File: config.mk
export PLATFORM = ihp-sg13g2
export DESIGN_NAME = spi_rd_word_buffer
export DESIGN_NICKNAME = d
export VERILOG_FILES = /design/src/rtl/spi_flash_pkg.sv /design/src/rtl/spi_rd_sync_fifo.sv /design/src/rtl/spi_rd_word_buffer.sv
export SDC_FILE = /design/constraint.sdc
export NUM_CORES = 1
export LEC_CHECK = 0
export ABC_CLOCK_PERIOD_IN_PS = 1660
export BUFFER_PORTS_ARGS = -buffer_cell sg13g2_buf_4
export CORE_ASPECT_RATIO = 0.9
export CORE_MARGIN = 24
export CORE_UTILIZATION = 40
export DETAILED_ROUTE_END_ITERATION = 7
export MAX_ROUTING_LAYER = Metal4
export REMOVE_ABC_BUFFERS = 1
export SLEW_MARGIN = 20
export SYNTH_ARGS = -nofsm -noshare
export SYNTH_HDL_FRONTEND = slang
export SYNTH_SLANG_ARGS = --single-unit
File: constraint.sdc
create_clock -name system_clk -period 1.66 [get_ports system_clk]
set_input_delay 0 -clock system_clk [delete_from_list [all_inputs] [get_ports system_clk]]
set_output_delay 0 -clock system_clk [all_outputs]
set_load 0.01 [all_outputs]
File: src/rtl/spi_flash_pkg.sv
// Shared constants and types for the SPI flash read path (read engine and word buffer).
package spi_flash_pkg;

    localparam int BYTES_PER_WORD = 4;
    localparam int WORD_W         = 32;
    localparam logic [31:0] DIE_SIZE = 32'h0200_0000;

    typedef enum logic [7:0] {
        RD_SLOW     = 8'h03,
        RD_FAST     = 8'h0B,
        RD_DUAL_OUT = 8'h3B,
        RD_QUAD_OUT = 8'h6B
    } rd_mode_e;

    typedef struct packed {
        logic [2:0]        bytes;
        logic [WORD_W-1:0] data;
    } rd_word_t;

    // Bit offset of a byte lane; big-endian fills from the top lane down (3-lane == ~lane).
    function automatic logic [4:0] lane_shift(input logic [1:0] lane, input logic big_endian);
        return big_endian ? {~lane, 3'b000} : {lane, 3'b000};
    endfunction

endpackage

File: src/rtl/spi_rd_sync_fifo.sv
// First-word-fall-through synchronous FIFO of packed read words with level and drop reporting.
module spi_rd_sync_fifo
    import spi_flash_pkg::*;
#(
    parameter int DEPTH = 16
) (
    input  logic                     clk,
    input  logic                     srst,
    input  logic                     wr_en,
    input  rd_word_t                 wr_data,
    input  logic                     rd_en,
    output logic                     rd_valid,
    output rd_word_t                 rd_data,
    output logic [$clog2(DEPTH):0]   level,
    output logic [$clog2(DEPTH):0]   level_next,
    output logic                     drop
);
    localparam int AW = $clog2(DEPTH);

    rd_word_t      mem [DEPTH];
    logic [AW:0]   wr_cnt, rd_cnt;
    logic          empty, full, push, pop;

    // Counters carry one extra bit so full and empty stay distinguishable.
    assign level      = wr_cnt - rd_cnt;
    assign empty      = (level == '0);
    assign full       = level[AW];
    assign pop        = rd_en & ~empty;
    assign push       = wr_en & (~full | pop);
    assign drop       = wr_en & full & ~pop;
    assign level_next = level + (AW+1)'(push) - (AW+1)'(pop);

    assign rd_valid = ~empty;
    assign rd_data  = empty ? '0 : mem[rd_cnt[AW-1:0]];

    always_ff @(posedge clk) begin
        if (srst) begin
            wr_cnt <= '0;
            rd_cnt <= '0;
        end else begin
            if (push) wr_cnt <= wr_cnt + 1'b1;
            if (pop)  rd_cnt <= rd_cnt + 1'b1;
        end
    end

    always_ff @(posedge clk) begin
        if (push) mem[wr_cnt[AW-1:0]] <= wr_data;
    end

endmodule

File: src/rtl/spi_rd_word_buffer.sv
// Packs the flash read byte stream into 32-bit words and buffers them for the consumer.
// Define SPI_RD_BUF_BIG_ENDIAN_EN to pack the first byte into bits [31:24].
module spi_rd_word_buffer
    import spi_flash_pkg::*;
#(
    parameter int DEPTH        = 16,
    parameter int AFULL_MARGIN = 2
) (
    input  logic                     system_clk,
    input  logic                     system_reset,
    input  logic                     soft_clear,
    input  logic                     byte_valid,
    input  logic [7:0]               byte_data,
    input  logic                     byte_last,
    output logic                     fifo_full,
    output logic                     word_valid,
    output logic [WORD_W-1:0]        word_data,
    output logic [2:0]               word_bytes,
    input  logic                     word_ready,
    output logic [$clog2(DEPTH):0]   level,
    output logic                     overflow
);
    localparam int LW = $clog2(DEPTH) + 1;
`ifdef SPI_RD_BUF_BIG_ENDIAN_EN
    localparam logic BIG_ENDIAN = 1'b1;
`else
    localparam logic BIG_ENDIAN = 1'b0;
`endif

    logic              srst;
    logic [1:0]        lane_cnt;
    logic [WORD_W-1:0] acc;
    logic [WORD_W-1:0] acc_next;
    logic              completes;
    logic              push_pend;
    rd_word_t          push_word;
    rd_word_t          head;
    logic [LW-1:0]     level_next;
    logic              drop;

    assign srst = system_reset | soft_clear;

    always_comb begin
        acc_next  = acc | (WORD_W'(byte_data) << lane_shift(lane_cnt, BIG_ENDIAN));
        completes = byte_valid & ((lane_cnt == 2'd3) | byte_last);
    end

    // Completed word is staged one cycle, so the packer keeps accepting bytes meanwhile.
    always_ff @(posedge system_clk) begin
        if (srst) begin
            lane_cnt  <= '0;
            acc       <= '0;
            push_pend <= 1'b0;
            push_word <= '0;
        end else begin
            push_pend <= completes;
            if (completes) begin
                push_word.data  <= acc_next;
                push_word.bytes <= {1'b0, lane_cnt} + 3'd1;
            end
            if (byte_valid) begin
                if (completes) begin
                    acc      <= '0;
                    lane_cnt <= '0;
                end else begin
                    acc      <= acc_next;
                    lane_cnt <= lane_cnt + 2'd1;
                end
            end
        end
    end

    spi_rd_sync_fifo #(.DEPTH(DEPTH)) u_fifo (
        .clk        (system_clk),
        .srst       (srst),
        .wr_en      (push_pend),
        .wr_data    (push_word),
        .rd_en      (word_ready),
        .rd_valid   (word_valid),
        .rd_data    (head),
        .level      (level),
        .level_next (level_next),
        .drop       (drop)
    );

    assign word_data  = head.data;
    assign word_bytes = head.bytes;

    // Almost-full tracks the level the FIFO will hold after this edge.
    always_ff @(posedge system_clk) begin
        if (srst) begin
            fifo_full <= 1'b0;
            overflow  <= 1'b0;
        end else begin
            fifo_full <= (level_next >= LW'(DEPTH - AFULL_MARGIN));
            overflow  <= overflow | drop;
        end
    end

endmodule

==> out/qor.yml, run 1 <==
outcome: "finished with violations"
violations: "fanout limit, setup timing"
yosysUniqueCellTypes: 38
drc: 0
synth-main-ff-cell: "dfrbpq_1"
synthTopCellsByArea: "dfrbpq_1, mux2_1, mux4_1"
crit_path_max_fanout: 6
design.core.area_um2: 136000
die_x_um: 440
p_per_area_nw_per_um2: 510
ant_nets: 0
hold_violations: 0
fin_nets: 2983
grt_pass1_vias: 19500
grt_max_degree: 17
wirelength_um: 104000
cp_num_buf_inv: 5
antenna_found_initial: 0
rrSetupSlack_ns: -0.26
design.die.area_um2: 177000
r2r_end: "u_fifo.mem[6][5]"
clock_latency_ns: 0.36
rows: 92
max-cap-violations: 0
cpMaxStageDelayCell: "dfrbpq_1"
timing.fmax_ghz: 0.520
worst-r2r-cell-count: 13
initial_core_util_pct: 40.6
p_leak_nw: 4710
worstSetupPathDepth: 13
cts_inserted_buffers: 98
layout_min_cycle_time_ns: 1.92
critPathMaxStageDelay_ns: 0.18
place_congestion: 0.567
final_layout_size_suffix_gt1_share_pct: 15.3
p_sw_w: 0.00511
hpwl_um: 76500
clkPwrFrac_pct: 40.4
drtPass1Iterations: 6
io_buffers: 56
grt_pass1_wl_um: 153000
root_buffer: "buf_16"
avgViaCountPerCell: 5.89
dp.cells: 2785
synth.largest_area_cell: "dfrbpq_1"
fin_ws_ns: -0.263
ys.warnings.count: 1
tns_ns: -51.83
hold_depth: 3
arrival_ns: 2.16
wl_metal3_um: 46400
cp.required_ns: 1.90
critPathKind: "reg -> reg"
critPathTopFamily: "simple AND/OR/NAND/NOR gates"
drv_slew: 0
drv_fanout: 1
power.share.combinational_pct: 1.3
fin_util_pct: 52.2
htreeDepth: 4
worstSetupStartpointType: "flop"
cp-endpoint: "u_fifo.mem[6][5]"
area_delta_synth_final_pct: 28.5
worst_pin_slew_ns: 0.346
path_cells: "nor2b_2 > a221oi_1 > buf_1 > o21ai_1 > a21o_2 > and3_2 > nand3b_1 > buf_1 > nand2b_2 > buf_8 > buf_2 > buf_8 > mux2_1"
holdWs_ns: 0.0388
setup_viol: 501
crit_path_start: "u_fifo.rd_cnt[0]"
ir_drop_mv: 15.8
drt-initial-drc-count: 590
p_int_w: 0.0312
synth_top_area_share_pct: 57.2
fin_crit_sh_pct: 116
taps: 0
wl_per_cell_um: 34.7
gr-total-overflow: 0
cts.sinks: 646
synth_seq_area_share_pct: 57.2
clkTransAtPathRegs_ns: 0.02
finalNonFillerCells: 2983
clockBufferDepth: 3
wl_metal2_um: 55900
syn_inst: 1979
min_path_type: "in -> reg"
grtUsageTotal_pct: 10.3
fin_skew_ns: 0.0422
antenna_cells: 0
die_h_um: 401
ios: 57
seq_power_share_pct: 58.3
vias: 17600
dr_wl_metal4_um: 1190
timing.rr.start: "u_fifo.rd_cnt[0]"
max-slew-margin-rel_pct: 86.2
syn_area_um2: 55400
synth-seq-cells: 646
endpoint_kind: "flop"
cts_tree: "done"
power.total_w: 0.0363
avgSynthCellArea_um2: 28.0
rsz0062_at_grt: "true"
swShare_pct: 14.1
## timing repair
item,CTS,global route
resized for setup,171,107
setup buffers,30,69
pin swaps,8,11
hold buffers,10,2
hold endpoints to repair,60,1
endpoints found under the setup margin,480,609
## layout make-up
type	instances	area [µm²]
clock buffer	113	5130
clock inverter	1	7.26
fill	6789	65200
inverter	8	43.5
multi-input combinational	1090	20200
sequential	646	31700
tie	646	4690
timing repair buffer	479	9470
## metrics by stage
| stage | area, µm² | setup WS, ns |
|---|---|---|
| after floorplan | 56500 | -3.45 |
| after global placement | 62200 | -0.144 |
| after detailed placement | 62200 | -0.139 |
| after CTS | 69700 | -0.112 |
| after global routing | 71200 | -0.374 |
| final | 71200 | -0.263 |
## metal layers
| metal | track usage (%) | vias up | part of all wire (%) |
|---|---|---|---|
| Metal1 | - | 9244 | - |
| Metal2 | 18.1 | 8194 | 54 |
| Metal3 | 12.3 | 139 | 45 |
| Metal4 | 0.0903 | 0 | 1.2 |
| Metal5 | - | - | 0 |
## power by group through the flow
stage	combinational [W]	sequential [W]	clock [W]
2_1_floorplan	0.000266	0.0213	0
3_3_place_gp	0.000382	0.0213	0
3_5_place_dp	0.000384	0.0213	0
4_1_cts	0.000430	0.0211	0.0148
5_1_grt	0.000528	0.0211	0.0154
6_report	0.000471	0.0211	0.0146
## synth_stat cells, types with 14 or more instances
cell type and instances:
buf_16 29, buf_4 56, buf_1 101, buf_2 16, and2_1 55, dlygate4sd2_1 20
mux4_1 175, o21ai_1 48, a21oi_1 67, nor2_1 49, xnor2_1 14, mux2_1 557
nand2_1 48, dfrbpq_1 646
## cells in the final DEF (no fill, tap or decap), types with 6 or more instances in the layout
cell / Yosys / routed
xnor2_1: 14 / 14
buf_2: 16 / 42
mux4_1: 175 / 175
buf_1: 101 / 167
nand2_1: 48 / 43
nor2b_1: 7 / 6
mux2_1: 557 / 557
nor2_1: 49 / 47
tiehi: 1 / 646
nand2b_2: 7 / 7
or2_1: 6 / 6
buf_8: 12 / 101
a21oi_1: 67 / 65
o21ai_1: 48 / 48
buf_4: 56 / 59
and2_2: 0 / 15
nand3_1: 13 / 13
inv_1: 8 / 8
buf_16: 29 / 211
dfrbpq_1: 646 / 644
and2_1: 55 / 40
dlygate4sd3_1: 0 / 12
## kinds of logic (layout without fill, tap and decap cells)
group	Yosys count	after routing	share of synthesized area, %
buffers and inverters	242	601	6.54
other	1	646	0.0131
multiplexers	732	732	30.3
AND/OR/NAND/NOR	213	213	3.37
AO/OA/AOI/OAI	127	127	2.16
XOR/XNOR	18	18	0.472
flip-flops	646	646	57.2
## worst register-to-register path, stage delays in order (launching register included)
cell and delay [ns]:
dfrbpq_1 0.18, nor2b_2 0.11, a221oi_1 0.09, buf_1 0.10
o21ai_1 0.15, a21o_2 0.16, and3_2 0.17, nand3b_1 0.17
buf_1 0.12, nand2b_2 0.14, buf_8 0.13, buf_2 0.10
buf_8 0.08, mux2_1 0.12
## flip-flops by register name, summed over array words and instances (netlist names), named ones only
name           cells
push_word         35
u_fifo.rd_cnt      5
acc               32
lane_cnt           2
fifo_full          1
u_fifo.wr_cnt      5
push_pend          1
u_fifo.mem       560
overflow           1
## worst min-delay path by stage
| stage | start | to |
|---|---|---|
| 2_1_floorplan | byte_valid | push_word[33] |
| 3_3_place_gp | byte_data[2] | acc[18] |
| 5_1_grt | word_ready | overflow |
| 3_5_place_dp | byte_data[2] | acc[18] |
| 4_1_cts | soft_clear | lane_cnt[0] |
| 6_report | system_reset | push_word[34] |
(Power assumes the default switching activity.)
==> run 2, diff against run 1 <==
--- a/config.mk
+++ b/config.mk
@@ -17,3 +17,4 @@
 export SYNTH_ARGS = -nofsm -noshare
 export SYNTH_HDL_FRONTEND = slang
 export SYNTH_SLANG_ARGS = --single-unit
+export TNS_END_PERCENT = 5
==> run 2 against run 1 <==
The run still ends with fanout limit, setup timing unresolved. Setup slack gained 0.049 ns. Fmax grew 2.6%. Sequential cell count is the same. Core utilization shrank 1.4 points. Total power is essentially flat. Clock-buffer cell count is the same. Highest routed layer unchanged.
==> out/qor.yml, run 2 (synthesis gave the netlist of run 1 again) <==
p_int_w: 0.0311
drv_slew: 0
cpMaxStageDelayCell: "dfrbpq_1"
max-slew-margin-rel_pct: 85.5
layout_min_cycle_time_ns: 1.87
vias: 17400
max-cap-violations: 0
timing.fmax_ghz: 0.533
power.total_w: 0.0363
die_h_um: 401
antenna_found_initial: 0
hpwl_um: 76500
dp_worst_setup_slack_ns: -0.139
final_common_cell: "tiehi"
initial_core_util_pct: 40.6
worst-r2r-cell-count: 13
fin_nets: 2959
hold_violations: 0
layout_common_cells: "tiehi, dfrbpq_1, mux2_1"
finalNonFillerCells: 2959
root_buffer: "buf_16"
outcome: "finished with violations"
fin_skew_ns: 0.0401
endpoint_kind: "flop"
worstSetupStartpointType: "flop"
fin_crit_sh_pct: 113
critPathMaxStageDelay_ns: 0.18
power.share.combinational_pct: 1.3
min_path_type: "in -> reg"
clkPwrFrac_pct: 40.4
rows: 92
die_x_um: 440
cts_tree: "done"
wl_per_cell_um: 34.6
crit_path_max_fanout: 6
critPathKind: "reg -> reg"
wirelength_um: 102000
rrSetupSlack_ns: -0.21
cp.required_ns: 1.90
worst_pin_slew_ns: 0.364
ant_nets: 0
wl_metal3_um: 46100
drtPass1Iterations: 5
dp.cells: 2785
tns_ns: -48.80
ir_drop_mv: 20.5
area_delta_synth_final_pct: 25.2
clockBufferDepth: 3
place_congestion: 0.567
drv_fanout: 1
rsz0062_at_grt: "true"
design.core.area_um2: 136000
fin_util_pct: 50.8
largest_reg_flops: 560
cpMostUsedCell: "buf_16"
setup_viol: 463
hold_depth: 3
p_sw_w: 0.00511
p_leak_nw: 4770
arrival_ns: 2.12
htreeDepth: 4
grtUsageTotal_pct: 10.3
grt_max_degree: 17
seq_power_share_pct: 58.3
grt_pass1_wl_um: 152000
drt-initial-drc-count: 538
violations: "fanout limit, setup timing"
clkTransAtPathRegs_ns: 0.02
wl_metal2_um: 55100
cts_inserted_buffers: 98
swShare_pct: 14.1
drc: 0
antenna_cells: 0
top_layer_used: "Metal4"
fin_ws_ns: -0.215
n_fill_cell: 6954
dr_wl_metal4_um: 1110
path_cells: "nor2b_2 > a221oi_1 > buf_1 > o21ai_1 > a21o_2 > and3_2 > nand3b_1 > nand2b_2 > buf_16 > buf_16 > buf_4 > buf_8 > mux2_1"
ios: 57
cts.sinks: 646
design.die.area_um2: 177000
p_per_area_nw_per_um2: 523
grt_pass1_vias: 19400
gr-total-overflow: 0
clock_latency_ns: 0.36
io_buffers: 56
final_layout_size_suffix_gt1_share_pct: 14.8
avgViaCountPerCell: 5.89
taps: 0
[run 2: final timing paths]
check / end / start
min: push_word[34] / system_reset
max: u_fifo.mem[14][8] / u_fifo.rd_cnt[0]
max reg2reg: u_fifo.mem[14][8] / u_fifo.rd_cnt[0]
min reg2reg: acc[27] / acc[27]
[run 2: metrics by stage]
| step | hold WS (ns) | area (µm²) |
|---|---|---|
| after floorplan | 0.0869 | 56500 |
| final | 0.0341 | 69300 |
| after CTS | 0.00388 | 68300 |
| after detailed placement | 0.222 | 62200 |
| after global routing | 0.0242 | 69300 |
| after global placement | 0.220 | 62200 |
[run 2: metal layers]
| metal | vias to the layer above | global-route usage [%] |
|---|---|---|
| Metal1 | 9192 | - |
| Metal2 | 8093 | 17.9 |
| Metal3 | 153 | 12.3 |
| Metal4 | 0 | 0.107 |
| Metal5 | - | - |
[run 2: what timing repair did]
item	CTS	global route
setup buffers	16	38
gates cloned	0	0
endpoints found under the hold margin	60	1
hold buffers	10	2
gates resized for setup	84	57
setup endpoints to repair	480	608
pin swaps	7	9
[run 2: power by group through the flow]
stage | Clock, W | Sequential [W] | Combinational, W
floorplan | 0 | 0.0213 | 0.000266
global placement | 0 | 0.0213 | 0.000382
detailed placement | 0 | 0.0213 | 0.000384
CTS | 0.0148 | 0.0211 | 0.000422
global route | 0.0154 | 0.0211 | 0.000514
finish | 0.0147 | 0.0211 | 0.000457
[run 2: layout make-up]
class / instances / area [µm²] / share of cell area (%)
repair buffers: 455 / 7630 / 11.0
clock buffers: 113 / 5130 / 7.39
clock inverters: 1 / 7.26 / 0.0105
inverters: 8 / 43.5 / 0.0628
tie cells: 646 / 4690 / 6.76
flip-flops and latches: 646 / 31700 / 45.7
multi-input cells: 1090 / 20200 / 29.1
[run 2: worst max-delay path: cells and delay by family (launching register included)]
family / cells / cell delay (ns)
simple gates: 4 / 0.62
buf+inv: 5 / 0.44
compound gates: 3 / 0.40
flops: 1 / 0.18
mux: 1 / 0.13
==> run 3, diff against run 2 <==
--- a/config.mk
+++ b/config.mk
@@ -5,13 +5,14 @@
 export SDC_FILE = /design/constraint.sdc
 export NUM_CORES = 1
 export LEC_CHECK = 0
-export ABC_CLOCK_PERIOD_IN_PS = 1660
+export ABC_CLOCK_PERIOD_IN_PS = 1600
 export BUFFER_PORTS_ARGS = -buffer_cell sg13g2_buf_4
 export CORE_ASPECT_RATIO = 0.9
 export CORE_MARGIN = 24
-export CORE_UTILIZATION = 40
+export CORE_UTILIZATION = 55
 export DETAILED_ROUTE_END_ITERATION = 7
 export MAX_ROUTING_LAYER = Metal4
+export PLACE_DENSITY = 0.78
 export REMOVE_ABC_BUFFERS = 1
 export SLEW_MARGIN = 20
 export SYNTH_ARGS = -nofsm -noshare
==> constraint.sdc (replaced) <==
create_clock -name system_clk -period 1.6 [get_ports system_clk]
set_input_delay 0 -clock system_clk [delete_from_list [all_inputs] [get_ports system_clk]]
set_output_delay 0 -clock system_clk [all_outputs]
set_load 0.01 [all_outputs]
==> run 3 against run 2 <==
The run still ends with fanout limit, setup timing unresolved. Non-clock buffer count is 29 lower. Clock power is 3% higher. Clock skew is 0.033 ns lower. Core utilization is 19 points higher. Routed wire length is 0.40% lower. Critical path depth is 2 lower. Combinational power is 1% higher. Via count is 3.4% higher. Critical path type unchanged.
==> out/qor.yml, run 3 (synthesis gave the netlist of run 1 again) <==
wirelength_um: 102000
final_layout_size_suffix_gt1_share_pct: 13.7
critPathKind: "reg -> reg"
fin_crit_sh_pct: 120
clock_latency_ns: 0.34
avgViaCountPerCell: 6.15
hpwl_um: 74400
io_buffers: 56
arrival_ns: 2.13
violations: "fanout limit, setup timing"
ant_nets: 0
drv_slew: 0
setup_viol: 597
max-cap-violations: 0
rsz0062_at_grt: "true"
worstSetupStartpointType: "flop"
holdWs_ns: 0.0711
cts_inserted_buffers: 98
tns_ns: -122.82
fin_skew_ns: 0.00697
crit_path_max_fanout: 8
cts.sinks: 646
outcome: "finished with violations"
place_congestion: 0.568
htreeDepth: 4
drv_fanout: 1
worst_pin_slew_ns: 0.407
vias: 18000
layout_common_cells: "tiehi, dfrbpq_1, mux2_1"
endpoint_kind: "flop"
design.core.area_um2: 98500
cp.required_ns: 1.82
wl_per_cell_um: 34.8
fin_ws_ns: -0.318
gr-total-overflow: 0
p_leak_nw: 2480
grt_max_degree: 17
drt-initial-drc-count: 950
grt_pass1_vias: 19800
grt_use_metal2_pct: 25.6
taps: 0
max-slew-margin-rel_pct: 83.8
use_metal3_pct: 14.8
largest_reg_flops: 560
p_per_area_nw_per_um2: 549
clkTransAtPathRegs_ns: 0.03
design.die.area_um2: 133000
area_delta_synth_final_pct: 23.8
fin_nets: 2930
root_buffer: "buf_16"
initial_core_util_pct: 56.2
min_path_type: "in -> reg"
ir_drop_mv: 8.49
hold_violations: 0
clockBufferDepth: 3
drtPass1Iterations: 5
layout_min_cycle_time_ns: 1.92
busiest_layer: "Metal2"
grt_pass1_wl_um: 154000
final_common_cell: "tiehi"
ios: 57
die_x_um: 382
use_metal4_pct: 0.148
rows: 78
cts_tree: "done"
antenna_found_initial: 1
worst-r2r-cell-count: 11
grtUsageTotal_pct: 13.6
die_h_um: 349
hold_depth: 4
timing.fmax_ghz: 0.521
drc: 0
## run 3: area by class of cell
cell class                      instances  area, µm²
Fill cell                            3828      30000
Sequential cell                       646      31700
Tie cell                              646       4690
Inverter                                8       43.5
Timing Repair Buffer                  426       6850
Clock inverter                          1       7.26
Antenna cell                            1       5.44
Clock buffer                          113       5130
Multi-Input combinational cell       1090      20200
## run 3: worst max-delay path, stage by stage, from the launching register on
cell	delay (ns)
dfrbpq_1	0.17
nor2b_2	0.11
a221oi_1	0.10
buf_2	0.11
o21ai_1	0.18
a21o_2	0.18
and3_2	0.17
nand3b_1	0.19
or2_2	0.23
buf_16	0.11
buf_8	0.08
mux2_1	0.15
## run 3: where the power goes
part,total [W],internal (W),switching [W]
sequential,0.0219,0.0219,0.0000198
combinational,0.000463,0.000136,0.000326
clock,0.0152,0.0102,0.00495
total,0.0376,0.0323,0.00530
## run 3: routing by layer
| layer | wire length, µm | vias up |
|---|---|---|
| Metal5 | 0 | - |
| Metal1 | - | 9124 |
| Metal4 | 2470 | 0 |
| Metal3 | 41800 | 354 |
| Metal2 | 57700 | 8555 |
## run 3: per-stage QoR
step | utilization [%] | total power, W | std cells | worst slack, ns | instance area (µm²)
3_5_place_dp | 63.2 | 0.0225 | 2784 | -0.277 | 62200
4_1_cts | 69.3 | 0.0376 | 2924 | -0.229 | 68200
2_1_floorplan | - | 0.0224 | 2390 | -3.51 | 56500
6_report | 69.6 | 0.0376 | 2931 | -0.318 | 68500
3_3_place_gp | 63.2 | 0.0225 | 2784 | -0.147 | 62200
5_1_grt | 69.6 | 0.0382 | 2931 | -0.457 | 68500
## run 3: repair_timing
action / in CTS / in global routing
setup buffers: 15 / 7
endpoints found under the hold margin: 67 / 0
setup endpoints to repair: 603 / 610
resized for setup: 72 / 30
pin swaps: 6 / 7
hold buffers: 11 / 0
## run 3: worst paths after layout
| kind | start | end | slack (ns) |
|---|---|---|---|
| setup / recovery | u_fifo.rd_cnt[0] | u_fifo.mem[1][32] | -0.32 |
| hold / removal | soft_clear | push_word[34] | 0.07 |
| setup reg to reg | u_fifo.rd_cnt[0] | u_fifo.mem[1][32] | -0.32 |
| hold reg to reg | acc[27] | acc[27] | 0.27 |
